--- config.mk ---
export PLATFORM = asap7
export DESIGN_NAME = instr_fetch
export DESIGN_NICKNAME = d
export VERILOG_FILES = /design/src/rtl/if_pkg.sv /design/src/rtl/fetch_fifo.sv /design/src/rtl/instr_fetch.sv
export SDC_FILE = /design/constraint.sdc
export NUM_CORES = 1
export LEC_CHECK = 0
export BUFFER_PORTS_ARGS = -buffer_cell BUFx2_ASAP7_75t_R
export CAP_MARGIN = 20
export CORE_ASPECT_RATIO = 0.75
export CORE_UTILIZATION = 60
export CORNER = BC
export CTS_CLUSTER_DIAMETER = 15
export DETAILED_ROUTE_END_ITERATION = 6
export HOLD_SLACK_MARGIN = 2.0
export PLACE_DENSITY = 0.84
export SLEW_MARGIN = 20
export SYNTH_ARGS = -nofsm -noshare
export SYNTH_HDL_FRONTEND = slang
export SYNTH_SLANG_ARGS = --single-unit
--- constraint.sdc ---
# times in ps, capacitances in fF
create_clock -name clk -period 410 [get_ports clk]
set_input_delay 61.5 -clock clk [delete_from_list [all_inputs] [get_ports clk]]
set_output_delay 61.5 -clock clk [all_outputs]
set_load 3 [all_outputs]
--- src/rtl/if_pkg.sv ---
// Shared types for the instruction fetch stage: FSM states, queue entry layout
// and the word-alignment helper.
package if_pkg;

    localparam int IF_XLEN = 32;

    typedef enum logic [1:0] {
        IDLE,
        WAIT,
        DROP,
        FAULT
    } fetch_state_t;

    typedef struct packed {
        logic [IF_XLEN-1:0] pc;
        logic [IF_XLEN-1:0] instr;
    } fetch_entry_t;

    function automatic logic word_aligned(input logic [1:0] lsbs);
        return lsbs == 2'b00;
    endfunction

endpackage

--- src/rtl/fetch_fifo.sv ---
// Small synchronous FIFO holding fetched {pc, instr} pairs until decode takes them.
// The head entry is read straight from the storage registers.
module fetch_fifo
    import if_pkg::*;
#(
    parameter int DEPTH = 2,
    localparam int AW = $clog2(DEPTH),
    localparam int CW = AW + 1
) (
    input  logic                clk,
    input  logic                rst,
    input  logic                push,
    input  logic                pop,
    input  logic                clear,
    input  fetch_entry_t        push_data,
    output fetch_entry_t        head,
    output logic [CW-1:0]       count,
    output logic                full,
    output logic                empty
);

    fetch_entry_t    mem [DEPTH];
    logic [AW-1:0]   rd_ptr;
    logic [AW-1:0]   wr_ptr;
    logic            do_push;
    logic            do_pop;

    assign full    = (count == CW'(DEPTH));
    assign empty   = (count == '0);
    assign do_pop  = pop & ~empty;
    assign do_push = push & (~full | do_pop);
    assign head    = mem[rd_ptr];

    // Pointers wrap naturally because DEPTH is a power of two.
    always_ff @(posedge clk) begin
        if (rst || clear) begin
            rd_ptr <= '0;
            wr_ptr <= '0;
            count  <= '0;
        end else begin
            if (do_push) begin
                wr_ptr <= wr_ptr + AW'(1);
            end
            if (do_pop) begin
                rd_ptr <= rd_ptr + AW'(1);
            end
            case ({do_push, do_pop})
                2'b10:   count <= count + CW'(1);
                2'b01:   count <= count - CW'(1);
                default: count <= count;
            endcase
        end
    end

    always_ff @(posedge clk) begin
        if (do_push) begin
            mem[wr_ptr] <= push_data;
        end
    end

endmodule

--- src/rtl/instr_fetch.sv ---
// Fetch stage: issues one outstanding word read per PC, pairs each response with
// its captured PC, queues it for decode, and discards in-flight work on redirect.
module instr_fetch
    import if_pkg::*;
#(
    parameter int XLEN  = 32,
    parameter int DEPTH = 2
) (
    input  logic            clk,
    input  logic            rst,
    input  logic [XLEN-1:0] pc_in,
    output logic            pc_en,
    input  logic            flush,
    output logic            imem_req_valid,
    output logic [XLEN-1:0] imem_req_addr,
    input  logic            imem_req_ready,
    input  logic            imem_resp_valid,
    input  logic [XLEN-1:0] imem_resp_data,
    output logic            if_valid,
    output logic [XLEN-1:0] if_instr,
    output logic [XLEN-1:0] if_pc,
    input  logic            if_ready,
    output logic            fault
);

    localparam int CW = $clog2(DEPTH) + 1;

    fetch_state_t    state;
    logic [XLEN-1:0] cap_pc;

    logic [CW-1:0]   count;
    logic            full;
    logic            empty;
    fetch_entry_t    head;
    fetch_entry_t    push_entry;

    logic            aligned;
    logic            resp_in_wait;
    logic            room;
    logic            issue_ok;
    logic            misaligned;
    logic            push;
    logic            pop;

    // Pops in the current cycle are deliberately not credited, so room is judged
    // on the registered count; a response landing this cycle needs its own slot.
    assign aligned      = word_aligned(pc_in[1:0]);
    assign resp_in_wait = (state == WAIT) & imem_resp_valid;
    assign room         = ((state == IDLE) & ~full)
                        | (resp_in_wait & ((count + CW'(1)) < CW'(DEPTH)));
    assign issue_ok     = room & ~flush & ~rst;

    assign imem_req_valid = issue_ok & aligned;
    assign misaligned     = issue_ok & ~aligned;
    assign imem_req_addr  = pc_in;
    assign pc_en          = imem_req_valid & imem_req_ready;

    assign push       = resp_in_wait & ~flush;
    assign pop        = if_valid & if_ready & ~flush;
    assign push_entry = '{pc: cap_pc, instr: imem_resp_data};

    assign if_valid = ~empty;
    assign if_instr = head.instr;
    assign if_pc    = head.pc;

    fetch_fifo #(
        .DEPTH (DEPTH)
    ) u_fifo (
        .clk       (clk),
        .rst       (rst),
        .push      (push),
        .pop       (pop),
        .clear     (flush),
        .push_data (push_entry),
        .head      (head),
        .count     (count),
        .full      (full),
        .empty     (empty)
    );

    // Flush outranks everything; an outstanding request without its response
    // yet must still be drained, which is what DROP remembers.
    always_ff @(posedge clk) begin
        if (rst) begin
            state  <= IDLE;
            fault  <= 1'b0;
            cap_pc <= '0;
        end else begin
            if (pc_en) begin
                cap_pc <= pc_in;
            end
            if (flush) begin
                fault <= 1'b0;
                case (state)
                    WAIT:    state <= imem_resp_valid ? IDLE : DROP;
                    DROP:    state <= imem_resp_valid ? IDLE : DROP;
                    default: state <= IDLE;
                endcase
            end else begin
                case (state)
                    IDLE: begin
                        if (pc_en) begin
                            state <= WAIT;
                        end else if (misaligned) begin
                            state <= FAULT;
                            fault <= 1'b1;
                        end
                    end
                    WAIT: begin
                        if (imem_resp_valid) begin
                            if (pc_en) begin
                                state <= WAIT;
                            end else if (misaligned) begin
                                state <= FAULT;
                                fault <= 1'b1;
                            end else begin
                                state <= IDLE;
                            end
                        end
                    end
                    DROP: begin
                        if (imem_resp_valid) begin
                            state <= IDLE;
                        end
                    end
                    FAULT: begin
                        state <= FAULT;
                    end
                    default: begin
                        state <= IDLE;
                    end
                endcase
            end
        end
    end

endmodule
# == Word level (Yosys, flattened, before mapping) ==
# Memories as Yosys holds them, arrays and structs flattened. A register that Yosys moved wholly into a read port is not among the register bits.
# Index checks and enable logic that the tools add are counted.
# totals
in_bits,70
output_inout_bits,100
regBits,39
wordCells,71
memories,1
mem_bits_rw,128
# op_classes
reduce_logical,10
order_cmp,1
n_mux,19
n_addsub,4
n_bitwise,20
eq_ne,10
# memory_table
memory,depth,word_bits,read_ports,rd_ports_with_merged_regs,write_ports,line,source
u_fifo.mem,2,64,1,1,1,fetch_fifo.sv:22,fetch_entry_t mem [DEPTH];
# ops
op,count
two-way mux 2 bit,9
bitwise AND 1 bit,13
"== test 2 bit, second input constant",4
case mux 2 bit (4 select lines),1
two-way mux 1 bit,7
zero test 2 bit,3
"!= test 3 bit, second input constant",2
inverter 1 bit,5
"== test 2 x 1 -> 1 bit, second input constant",2
"!= test 4 bit, second input constant",1
case mux 2 bit (2 select lines),1
nonzero test 2 bit,2
OR reduction 2 bit,2
AND reduction 3 bit,1
"adder 1 bit, second input constant",2
"adder 2 x 1 -> 2 bit, second input constant",1
"less-than comparator 2 bit, second input constant",1
"!= test 2 bit, second input constant",1
bitwise OR 1 bit,2
case mux 1 bit (2 select lines),1
AND reduction 2 bit,1
"subtractor 2 x 1 -> 2 bit, second input constant",1
logical OR 1 bit,1

# == Depth between registers and ports, before layout ==
# Gate-level depths: netlist of run 1.
# depth
depth_word,12
ltp_mapped,8
depth_no_buf,5

# == Cells and area by module ==
# A second synthesis of run 1 with hierarchy kept.
# unflattened
hier_cells,863
hier_area_um2,109.831
# modules_own_cells
module,instances,cells_each,area_per_inst_um2
fetch_fifo,1,658,85.264
instr_fetch,1,205,24.567

# == Worst setup path before layout of run 1 ==
# OpenSTA, ideal clock, no wires.
# synth_timing
path_kind,input -> output
from,input port flush
to,output port pc_en
n_path_buf,3
cell_stages,8
arrival_time_ps,205.2
slack_ps,143.3
cell_sequence,BUFx6f -> NOR2x2 -> OA211x2 -> OA211x2 -> BUFx6f -> NAND2x1 -> BUFx3 -> INVx1
# synth_via
elab_chain_cells,5
# synth_lines
item,line,source
start: declaration,instr_fetch.sv:13,"input logic flush,"
inverter 1 bit,instr_fetch.sv:51,assign issue_ok = room & ~flush & ~rst;
bitwise AND 1 bit (2 in a row),instr_fetch.sv:51,
bitwise AND 1 bit,instr_fetch.sv:53,assign imem_req_valid = issue_ok & aligned;
bitwise AND 1 bit,instr_fetch.sv:56,assign pc_en = imem_req_valid & imem_req_ready;
end: declaration,instr_fetch.sv:12,"output logic pc_en,"
# Every way passes these cells.

==> summary.md, run 1 <==
| Metric | Value |
|---|---|
| DIE HEIGHT | `13.6 um` |
| Status | `finished, final reports clean` |
| Vias in the first global route | `6935` |
| PortBufs | `169` |
| Cell Area, Placed | `117 sq um` |
| Ranking of synthesized cells by area | `DFFHQNx1, OA21x2, NAND2x1` |
| Most numerous cell in the Yosys netlist | `DFFHQNx1` |
| Final Slew Violations | `0` |
| WL per Instance | `1.77 um` |
| Primary FF master, synth | `DFFHQNx1` |
| Fillcell total | `934` |
| Clock Latency Late Sink | `62 ps` |
| Yosys Warn Count | `1` |
| Via count | `7165` |
| Routed Antenna Nets | `0` |
| RSZ-0062 raised after global routing | `no` |
| Worst EP required | `349 ps` |
| Fin util | `70.6%` |
| Part of the cycle the worst path needs | `82.7%` |
| Fmax | `2.95 GHz` |
| H-tree depth | `4` |
| Syn Area/Cell | `0.126 sq um` |
| Critical Path AT | `278 ps` |
| Nets | `1037` |
| Clock Tree Buf Depth | `2` |
| Final Critical Period | `339 ps` |
| TritonCTS Buffers | `17` |
| CP Class | `reg -> out` |
| Hold crit path type | `in -> reg` |
| Initial Util | `61.7%` |
| Final wirelength | `1880 um` |
| Peak VDD IR | `9.17 mV` |
| Ys async rst share | `0%` |
| Final GP Congestion | `0.527` |
| Clock skew | `4.13 ps` |
| Hold buffers post-CTS | `0` |
| CTS Sinks | `168` |
| Core ar. | `175 sq um` |
| Site row count | `42` |
| Place WS | `115 ps` |
| Area share of the largest cell type after synthesis | `45.5%` |
| Clk root buf | `BUFx4` |
| Crit Path Max Fanout | `55` |
| Crit path launch type | `flop` |
| Clock edge transition at the registers on the reported setup and hold paths | `14 ps` |
| Synthesized Nets | `925` |
| Area grow syn2layout | `14.5%` |
| I/O pin count | `170` |
| PostCTS Resize Cnt | `0` |
| Post-synth top cells | `DFFHQNx1, INVx1, NAND2x1, OA21x2, AO21x1` |
| Synth Instances | `855` |
| Yosys cell types | `23` |
| Lkg Pwr | `86.0 nW` |
| Worst Tran Pin Value | `151 ps` |
| Initial DRC Count | `126` |
| M2 Wirelength | `726 um` |
| M4 wire length | `213 um` |
| Top sig layer | `M5` |
| Pin count of the biggest net entering global routing | `56` |
| Detailed Place HPWL | `1310 um` |
| Finish-stage setup viols | `0` |
| Setup TNS | `0 ps` |
| First-pass GRT wire length | `3050 um` |
| Cell Pwr Density | `15500 nW/um^2` |
| DRC errors left | `0` |
| Overflow after GRT | `0` |
| Critical Path Sink Type | `output port` |
| Layout cell share with drive strength beyond 1 | `43.5%` |
| Max Cap Viol | `0` |
| Gr usage total | `9.88%` |
| Worst hold slack | `12.3 ps` |
| R2r setup slk | `163 ps` |
| Die Area | `238 sq um` |
| Endpoints failing hold | `0` |
| CTS tree | `done` |
| Relative slew margins | `52.9%` |
| Setup WS post-layout | `71.0 ps` |
| 1st-pass router iterations | `3` |
| Wire length on M3 | `849 um` |
| Cell taking the most area after synthesis | `DFFHQNx1` |
| Vias per std cell | `6.74` |
| Post-route cell area | `123 sq um` |
| Number of synthesized register bits | `168` |
| Post-CTS setup buffers | `0` |
| Ant. Diodes | `0` |
| Synth Cell Area | `108 sq um` |
| Die Width | `17.5 um` |
| Register area share after synthesis | `45.5%` |
[final timing paths]
path / startpoint / end / cells past startpoint
worst min-delay path: imem_resp_data[22] / u_fifo.mem[0][22] / 2
worst max-delay path: flop / if_pc[10] / 4
worst max register to register: u_fifo.count[0] / u_fifo.mem[0][40] / 6
worst min register to register: u_fifo.mem[0][36] / u_fifo.mem[0][36] / 1
[power breakdown]
group          internal (mW)  leakage, nW  switching [mW]
combinational          0.243         53.5           0.186
clock                  0.409         6.13           0.254
sequential             0.751         26.3          0.0675
total                   1.40         86.0           0.508
[sequential cells by signal, indices dropped and copies added (netlist names), named ones only]
signal and cells:
fault 1, state 2, u_fifo.wr_ptr 1, u_fifo.count 2, u_fifo.rd_ptr 1, u_fifo.mem 128
cap_pc 32
[layout by cell type, fill, tap and decap left out, drive strengths merged]
cell type / instances
DFFHQN: 168
OA21: 100
INV: 112
OR4: 2
AO21: 98
OR3: 4
NOR2: 37
NAND2: 101
AND4: 3
AND3: 2
OAI21: 1
BUF: 207
XNOR2: 2
AO221: 2
OA211: 34
XOR2: 1
OR2: 2
CKINVDC: 1
AOI21: 33
AND2: 69
[layout make-up]
| class | count | area (sq um) | area share (%) |
|---|---|---|---|
| repair buffers | 183 | 13.7 | 11.1 |
| well taps | 84 | 2.45 | 1.99 |
| clock buffers | 24 | 5.66 | 4.59 |
| clock inverters | 7 | 0.948 | 0.769 |
| multi-input cells | 491 | 46.9 | 38.0 |
| flip-flops and latches | 168 | 49.0 | 39.8 |
| inverters | 106 | 4.64 | 3.76 |
[cell families after synthesis]
kind of cell / Yosys count / share of synthesized area [%]
compound gates: 268 / 25.1
simple gates: 220 / 18.0
buf+inv: 196 / 10.9
flops: 168 / 45.5
xor+xnor: 3 / 0.447
[per-stage QoR]
step	instances	total power, mW
2_1_floorplan	855	1.15
3_3_place_gp	1032	1.27
3_5_place_dp	1032	1.27
4_1_cts	1063	1.92
5_1_grt	1063	1.96
6_report	1063	1.91
[layer usage]
metal	GRT usage (%)	up-vias
M1	-	2925
M2	22.4	3702
M3	18.8	423
M4	3.77	115
M5	3.58	0
M6	0	0
M7	0	-
[critical path, cell delays in order (launching register included)]
cell	delay (ps)
DFFHQNx3	98
BUFx3	45
NAND2x1	12
OA21x2	16
BUFx2	16
Note: power is estimated with default switching activity, not from simulation.
==> run 2: changes to the inputs <==
CORE_UTILIZATION = 56   (was 60)
PLACE_DENSITY = 0.79   (was 0.84)
clock period = 330 ps   (was 410 ps; I/O delays follow)
==> summary.md, run 2 (synthesis gave the netlist of run 1 again) <==
| Metric | Value |
|---|---|
| Post-CTS setup buffers | `0 (unchanged)` |
| Hold path endpoint | `cap_pc[19]` |
| Most common cell after layout, fill and taps aside | `BUFx2` |
| R2r setup slk | `93 ps (-70 ps)` |
| WL per Instance | `1.74 um (-1.8%)` |
| Final GP Congestion | `0.541 (+2.6%)` |
| Detailed Place HPWL | `1350 um (+3.2%)` |
| First-pass GRT wire length | `3060 um (+0.20%)` |
| Reg2reg start | `u_fifo.count[0]` |
| Hold path depth | `2 (unchanged)` |
| Max reg flops | `128 (unchanged)` |
| Part of the cycle the worst path needs | `89.8%` |
| Relative slew margins | `58.2% (+5.2 points)` |
| Status | `finished, final reports clean` |
| DRC errors left | `0 (unchanged)` |
| CTS Sinks | `168 (unchanged)` |
| Final wirelength | `1920 um (+1.9%)` |
| Initial Util | `56.9% (-4.8 points)` |
| RSZ-0062 raised after global routing | `no` |
| Area grow syn2layout | `16.8%` |
| M2 Wirelength | `789 um (+8.7%)` |
| Max Cap Viol | `0 (unchanged)` |
| Critical Path Sink Type | `output port` |
| M2 Use GR | `22.3% (-0.093 points)` |
| M3 usage in global routing | `16.8% (-2.0 points)` |
| Clk root buf | `BUFx4` |
| Fin util | `66.4% (-4.2 points)` |
| DIE HEIGHT | `14.0 um (+3.0%)` |
| Register name with the most flops | `u_fifo.mem` |
| Site row count | `44 (+4.8%)` |
| Ant. Diodes | `0 (unchanged)` |
| Critical Path AT | `247 ps (-31 ps)` |
| Clock edge transition at the registers on the reported setup and hold paths | `14 ps (about the same)` |
| Commonest non-fill, non-tap cells in the layout | `BUFx2, DFFHQNx1, INVx1, NAND2x1, OA21x2` |
| Top flop regs | `u_fifo.mem x128, cap_pc x32` |
| Clock Tree Buf Depth | `2 (unchanged)` |
| 1st-pass router iterations | `3 (unchanged)` |
| Vias in the first global route | `6794 (-2.0%)` |
| Crit Path Max Fanout | `36 (-35%)` |
| Pin count of the biggest net entering global routing | `52 (-7.1%)` |
| TritonCTS Buffers | `17 (unchanged)` |
| Die Width | `18.0 um (+3.1%)` |
| Most used routing layer | `M2` |
| Setup TNS | `0 ps (unchanged)` |
| Layout cell share with drive strength beyond 1 | `45.5% (+2.0 points)` |
| M4 Usage GRT | `3.40% (-0.37 points)` |
| Peak VDD IR | `9.07 mV (-1.1%)` |
| Hold crit path type | `in -> reg` |
| Worst reg2reg path depth | `5 (-1)` |
| Nets | `1072 (+3.4%)` |
| M4 wire length | `188 um (-12%)` |
| Worst r2r dst | `u_fifo.mem[1][38]` |
| Routed Antenna Nets | `0 (unchanged)` |
| Via count | `7166 (+0.014%)` |
| H-tree depth | `4 (unchanged)` |
| Finish-stage setup viols | `0 (unchanged)` |
| Wire length on M3 | `846 um (-0.35%)` |
| I/O pin count | `170 (unchanged)` |
| Final Critical Period | `296 ps` |
| Hold Crit Start | `pc_in[19]` |
| Vias per std cell | `6.50 (-3.6%)` |
| Initial DRC Count | `133 (+5.6%)` |
| CTS tree | `done` |
| Final Slew Violations | `0 (unchanged)` |
| Fmax | `3.38 GHz` |
| Cell Pwr Density | `18700 nW/um^2 (+21%)` |
| Hold buffers post-CTS | `31 (+31)` |
| Endpoints failing hold | `0 (unchanged)` |
| Total Power | `2.35 mW (+23%)` |
| Die Area | `252 sq um (+6.2%)` |
| CP Class | `reg -> out` |
| Clock Latency Late Sink | `62 ps (about the same)` |
| PortBufs | `169 (unchanged)` |
| Core ar. | `189 sq um (+8.4%)` |
| Worst Tran Pin Value | `134 ps (-16.7 ps)` |
| Clock skew | `4.14 ps (+0.00744 ps)` |
| Gr usage total | `9.32% (-0.56 points)` |
| Worst EP required | `281 ps (-68 ps)` |
| PostCTS Resize Cnt | `0 (unchanged)` |
| Overflow after GRT | `0 (unchanged)` |
| Crit path launch type | `flop` |
| Lkg Pwr | `87.7 nW (+2.0%)` |
==> run 2: cell types whose count changed in the layout (fill, tap and decap cells not counted), sizes merged <==
cell	change
BUF	+36
CKINVDC	-1
INV	+1
==> run 2: metal layers <==
metal | part of all wire, % | up-vias
M2 | 41 | 3666
M6 | 0 | 0
M5 | 4.9 | 0
M1 | - | 2996
M3 | 44 | 390
M4 | 9.8 | 114
M7 | 0 | -
==> run 2: per-stage QoR <==
step                instances  hold WS, ps  setup slack [ps]  area, sq um
CTS                      1102         2.34              32.6          126
global route             1103         4.08              23.6          126
finish                   1103         7.41              33.7          126
detailed placement       1039         36.8              78.5          117
floorplan                 855         35.5              87.3          108
global placement         1039         36.5              80.7          117
==> run 2: worst max-delay path by stage <==
stage	startpoint	end	slack, ps	depth (start not counted)
finish	flop	if_instr[27]	34	4
floorplan	flush	pc_en	87	8
global placement	flush	cap_pc[15]	81	7
CTS	flop	if_instr[16]	33	4
detailed placement	flush	cap_pc[17]	79	7
global route	flop	if_instr[21]	24	4
==> run 2: final cells by class <==
cell class / count / area, sq um
Timing Repair Buffer: 218 / 16.4
Tap cell: 88 / 2.57
Multi-Input combinational cell: 491 / 46.9
Clock buffer: 25 / 5.41
Sequential cell: 168 / 49.0
Fill cell: 1036 / 63.6
Inverter: 106 / 4.64
Clock inverter: 7 / 0.773
==> run 2: worst max-delay path: stages (launching register included) <==
cell,delay [ps]
DFFHQNx3,85
BUFx3,45
NAND2x1,14
OA21x2,17
BUFx2,16
==> run 2: where the power goes <==
group | leakage (nW) | total [mW] | internal [mW] | switching [mW]
combinational | 55.6 | 0.541 | 0.308 | 0.233
clock | 5.84 | 0.796 | 0.479 | 0.316
sequential | 26.3 | 1.02 | 0.934 | 0.0844
total | 87.7 | 2.35 | 1.72 | 0.634
==> run 3: changes to the inputs <==
CORE_MARGIN = 1.2   (was default)
GPL_TIMING_DRIVEN = 1   (was default)
==> summary.md, run 3 (synthesis gave the netlist of run 1 again) <==
| Metric | Value |
|---|---|
| H-tree depth | `4 (unchanged)` |
| Hold buffers post-CTS | `32 (+3.2%)` |
| M4 wire length | `199 um (+5.9%)` |
| Layout cell share with drive strength beyond 1 | `45.5% (-0.054 points)` |
| Lkg Pwr | `87.9 nW (+0.23%)` |
| RSZ-0062 raised after global routing | `no` |
| Final GP Congestion | `0.524 (-3.2%)` |
| CP Class | `reg -> out` |
| Ant. Diodes | `0 (unchanged)` |
| Finish-stage setup viols | `0 (unchanged)` |
| 1st-pass router iterations | `3 (unchanged)` |
| Endpoints failing hold | `0 (unchanged)` |
| Routed Antenna Nets | `0 (unchanged)` |
| I/O pin count | `170 (unchanged)` |
| Die Area | `265 sq um (+5.1%)` |
| Worst hold slack | `6.71 ps (-0.706 ps)` |
| Cell Pwr Density | `18600 nW/um^2 (-0.52%)` |
| Total Power | `2.36 mW (about the same)` |
| Nets | `1071 (-0.093%)` |
| Place WS | `68.6 ps (-9.93 ps)` |
| Clock Tree Buf Depth | `2 (unchanged)` |
| Pin count of the biggest net entering global routing | `57 (+9.6%)` |
| Vias in the first global route | `6715 (-1.2%)` |
| Site row count | `43 (-2.3%)` |
| Final wirelength | `1900 um (-0.83%)` |
| Final Slew Violations | `0 (unchanged)` |
| WL per Instance | `1.73 um (-0.56%)` |
| Die Width | `18.4 um (+2.2%)` |
| Crit Path Max Fanout | `46 (+28%)` |
| Part of the cycle the worst path needs | `93.3% (+3.6 points)` |
| CP max stage delay | `97 ps (+12 ps)` |
| Core ar. | `185 sq um (-2.3%)` |
| PostCTS Resize Cnt | `0 (unchanged)` |
| Wire length on M3 | `820 um (-3.1%)` |
| Worst path slowest cell | `DFFHQNx3` |
| Detailed Place HPWL | `1340 um (-0.60%)` |
| Overflow after GRT | `0 (unchanged)` |
| Post-CTS setup buffers | `0 (unchanged)` |
| PortBufs | `169 (unchanged)` |
| Reg2reg start | `u_fifo.count[0]` |
| M2 Wirelength | `793 um (+0.51%)` |
| Vias per std cell | `6.53 (+0.54%)` |
| Clock edge transition at the registers on the reported setup and hold paths | `15 ps (about the same)` |
| Clk root buf | `BUFx4` |
| First-pass GRT wire length | `3130 um (+2.4%)` |
| Fin util | `68.4% (+2.0 points)` |
| Relative slew margins | `59.1% (+1.0 points)` |
| Max reg flops | `128 (unchanged)` |
| Worst Tran Pin Value | `131 ps (-3.19 ps)` |
| DIE HEIGHT | `14.4 um (+2.9%)` |
| Gr usage total | `8.84% (-0.48 points)` |
| Status | `finished, final reports clean` |
| Crit path launch type | `flop` |
| Fmax | `3.25 GHz (-3.8%)` |
| Hold Crit Start | `pc_in[26]` |
| Clock skew | `4.37 ps (+0.236 ps)` |
| Max Cap Viol | `0 (unchanged)` |
| Initial Util | `58.2% (+1.3 points)` |
| Commonest non-fill, non-tap cells in the layout | `BUFx2, DFFHQNx1, INVx1, NAND2x1, OA21x2` |
| Initial DRC Count | `155 (+17%)` |
| Most common cell after layout, fill and taps aside | `BUFx2` |
| Area grow syn2layout | `17.5%` |
| Setup WS post-layout | `22.0 ps (-11.7 ps)` |
| CTS Sinks | `168 (unchanged)` |
| Hold crit path type | `in -> reg` |
| Critical Path Sink Type | `output port` |
| Via count | `7185 (+0.27%)` |
| Critical Path AT | `258 ps (+12 ps)` |
| Worst EP required | `281 ps (about the same)` |
| TritonCTS Buffers | `17 (unchanged)` |
| DRC errors left | `0 (unchanged)` |
| Clock Latency Late Sink | `63 ps (about the same)` |
| Peak VDD IR | `11.9 mV (+31%)` |
| Final Critical Period | `308 ps (+11.7 ps)` |
| Setup TNS | `0 ps (unchanged)` |
| Crit path cell chain | `BUFx3 > NAND2x1 > OA21x2 > BUFx2` |
| Register name with the most flops | `u_fifo.mem` |
| CTS tree | `done` |
| Top flop regs | `u_fifo.mem x128, cap_pc x32` |
run 3: per-layer routing:
layer | GRT usage, % | share of wire, %
M7 | 0 | 0
M5 | 3.18 | 4.6
M2 | 21.2 | 42
M4 | 3.48 | 10
M6 | 0 | 0
M3 | 15.7 | 43
run 3: final timing paths:
| kind | to | slack [ps] | cells past startpoint |
|---|---|---|---|
| hold reg to reg | u_fifo.mem[0][60] | 37 | 1 |
| setup reg to reg | u_fifo.mem[0][31] | 89 | 6 |
| hold / removal | cap_pc[26] | 7 | 2 |
| setup / recovery | if_pc[4] | 22 | 4 |
run 3: through the flow:
| stage | cells | area, sq um |
|---|---|---|
| 4_1_cts | 1100 | 126 |
| 6_report | 1100 | 126 |
| 3_5_place_dp | 1036 | 117 |
| 5_1_grt | 1100 | 126 |
| 2_1_floorplan | 855 | 108 |
| 3_3_place_gp | 1036 | 117 |
run 3: layout make-up:
| cell class | instances | area [sq um] |
|---|---|---|
| Tap cell | 86 | 2.51 |
| Clock inverter | 10 | 1.88 |
| Sequential cell | 168 | 49.0 |
| Fill cell | 984 | 58.5 |
| Multi-Input combinational cell | 491 | 46.9 |
| Timing Repair Buffer | 217 | 16.3 |
| Clock buffer | 22 | 5.15 |
| Inverter | 106 | 4.64 |
run 3: critical path: cells and delay by family, from the launching register on:
family                 cells  cell delay, ps
buffers and inverters      2              57
flip-flops                 1              97
AND/OR/NAND/NOR            1              14
AO/OA/AOI/OAI              1              17
run 3: power by group:
part	total, mW	internal (mW)	switching, mW
Sequential	1.02	0.933	0.0832
Combinational	0.542	0.308	0.234
Clock	0.799	0.471	0.327
Total	2.36	1.71	0.644
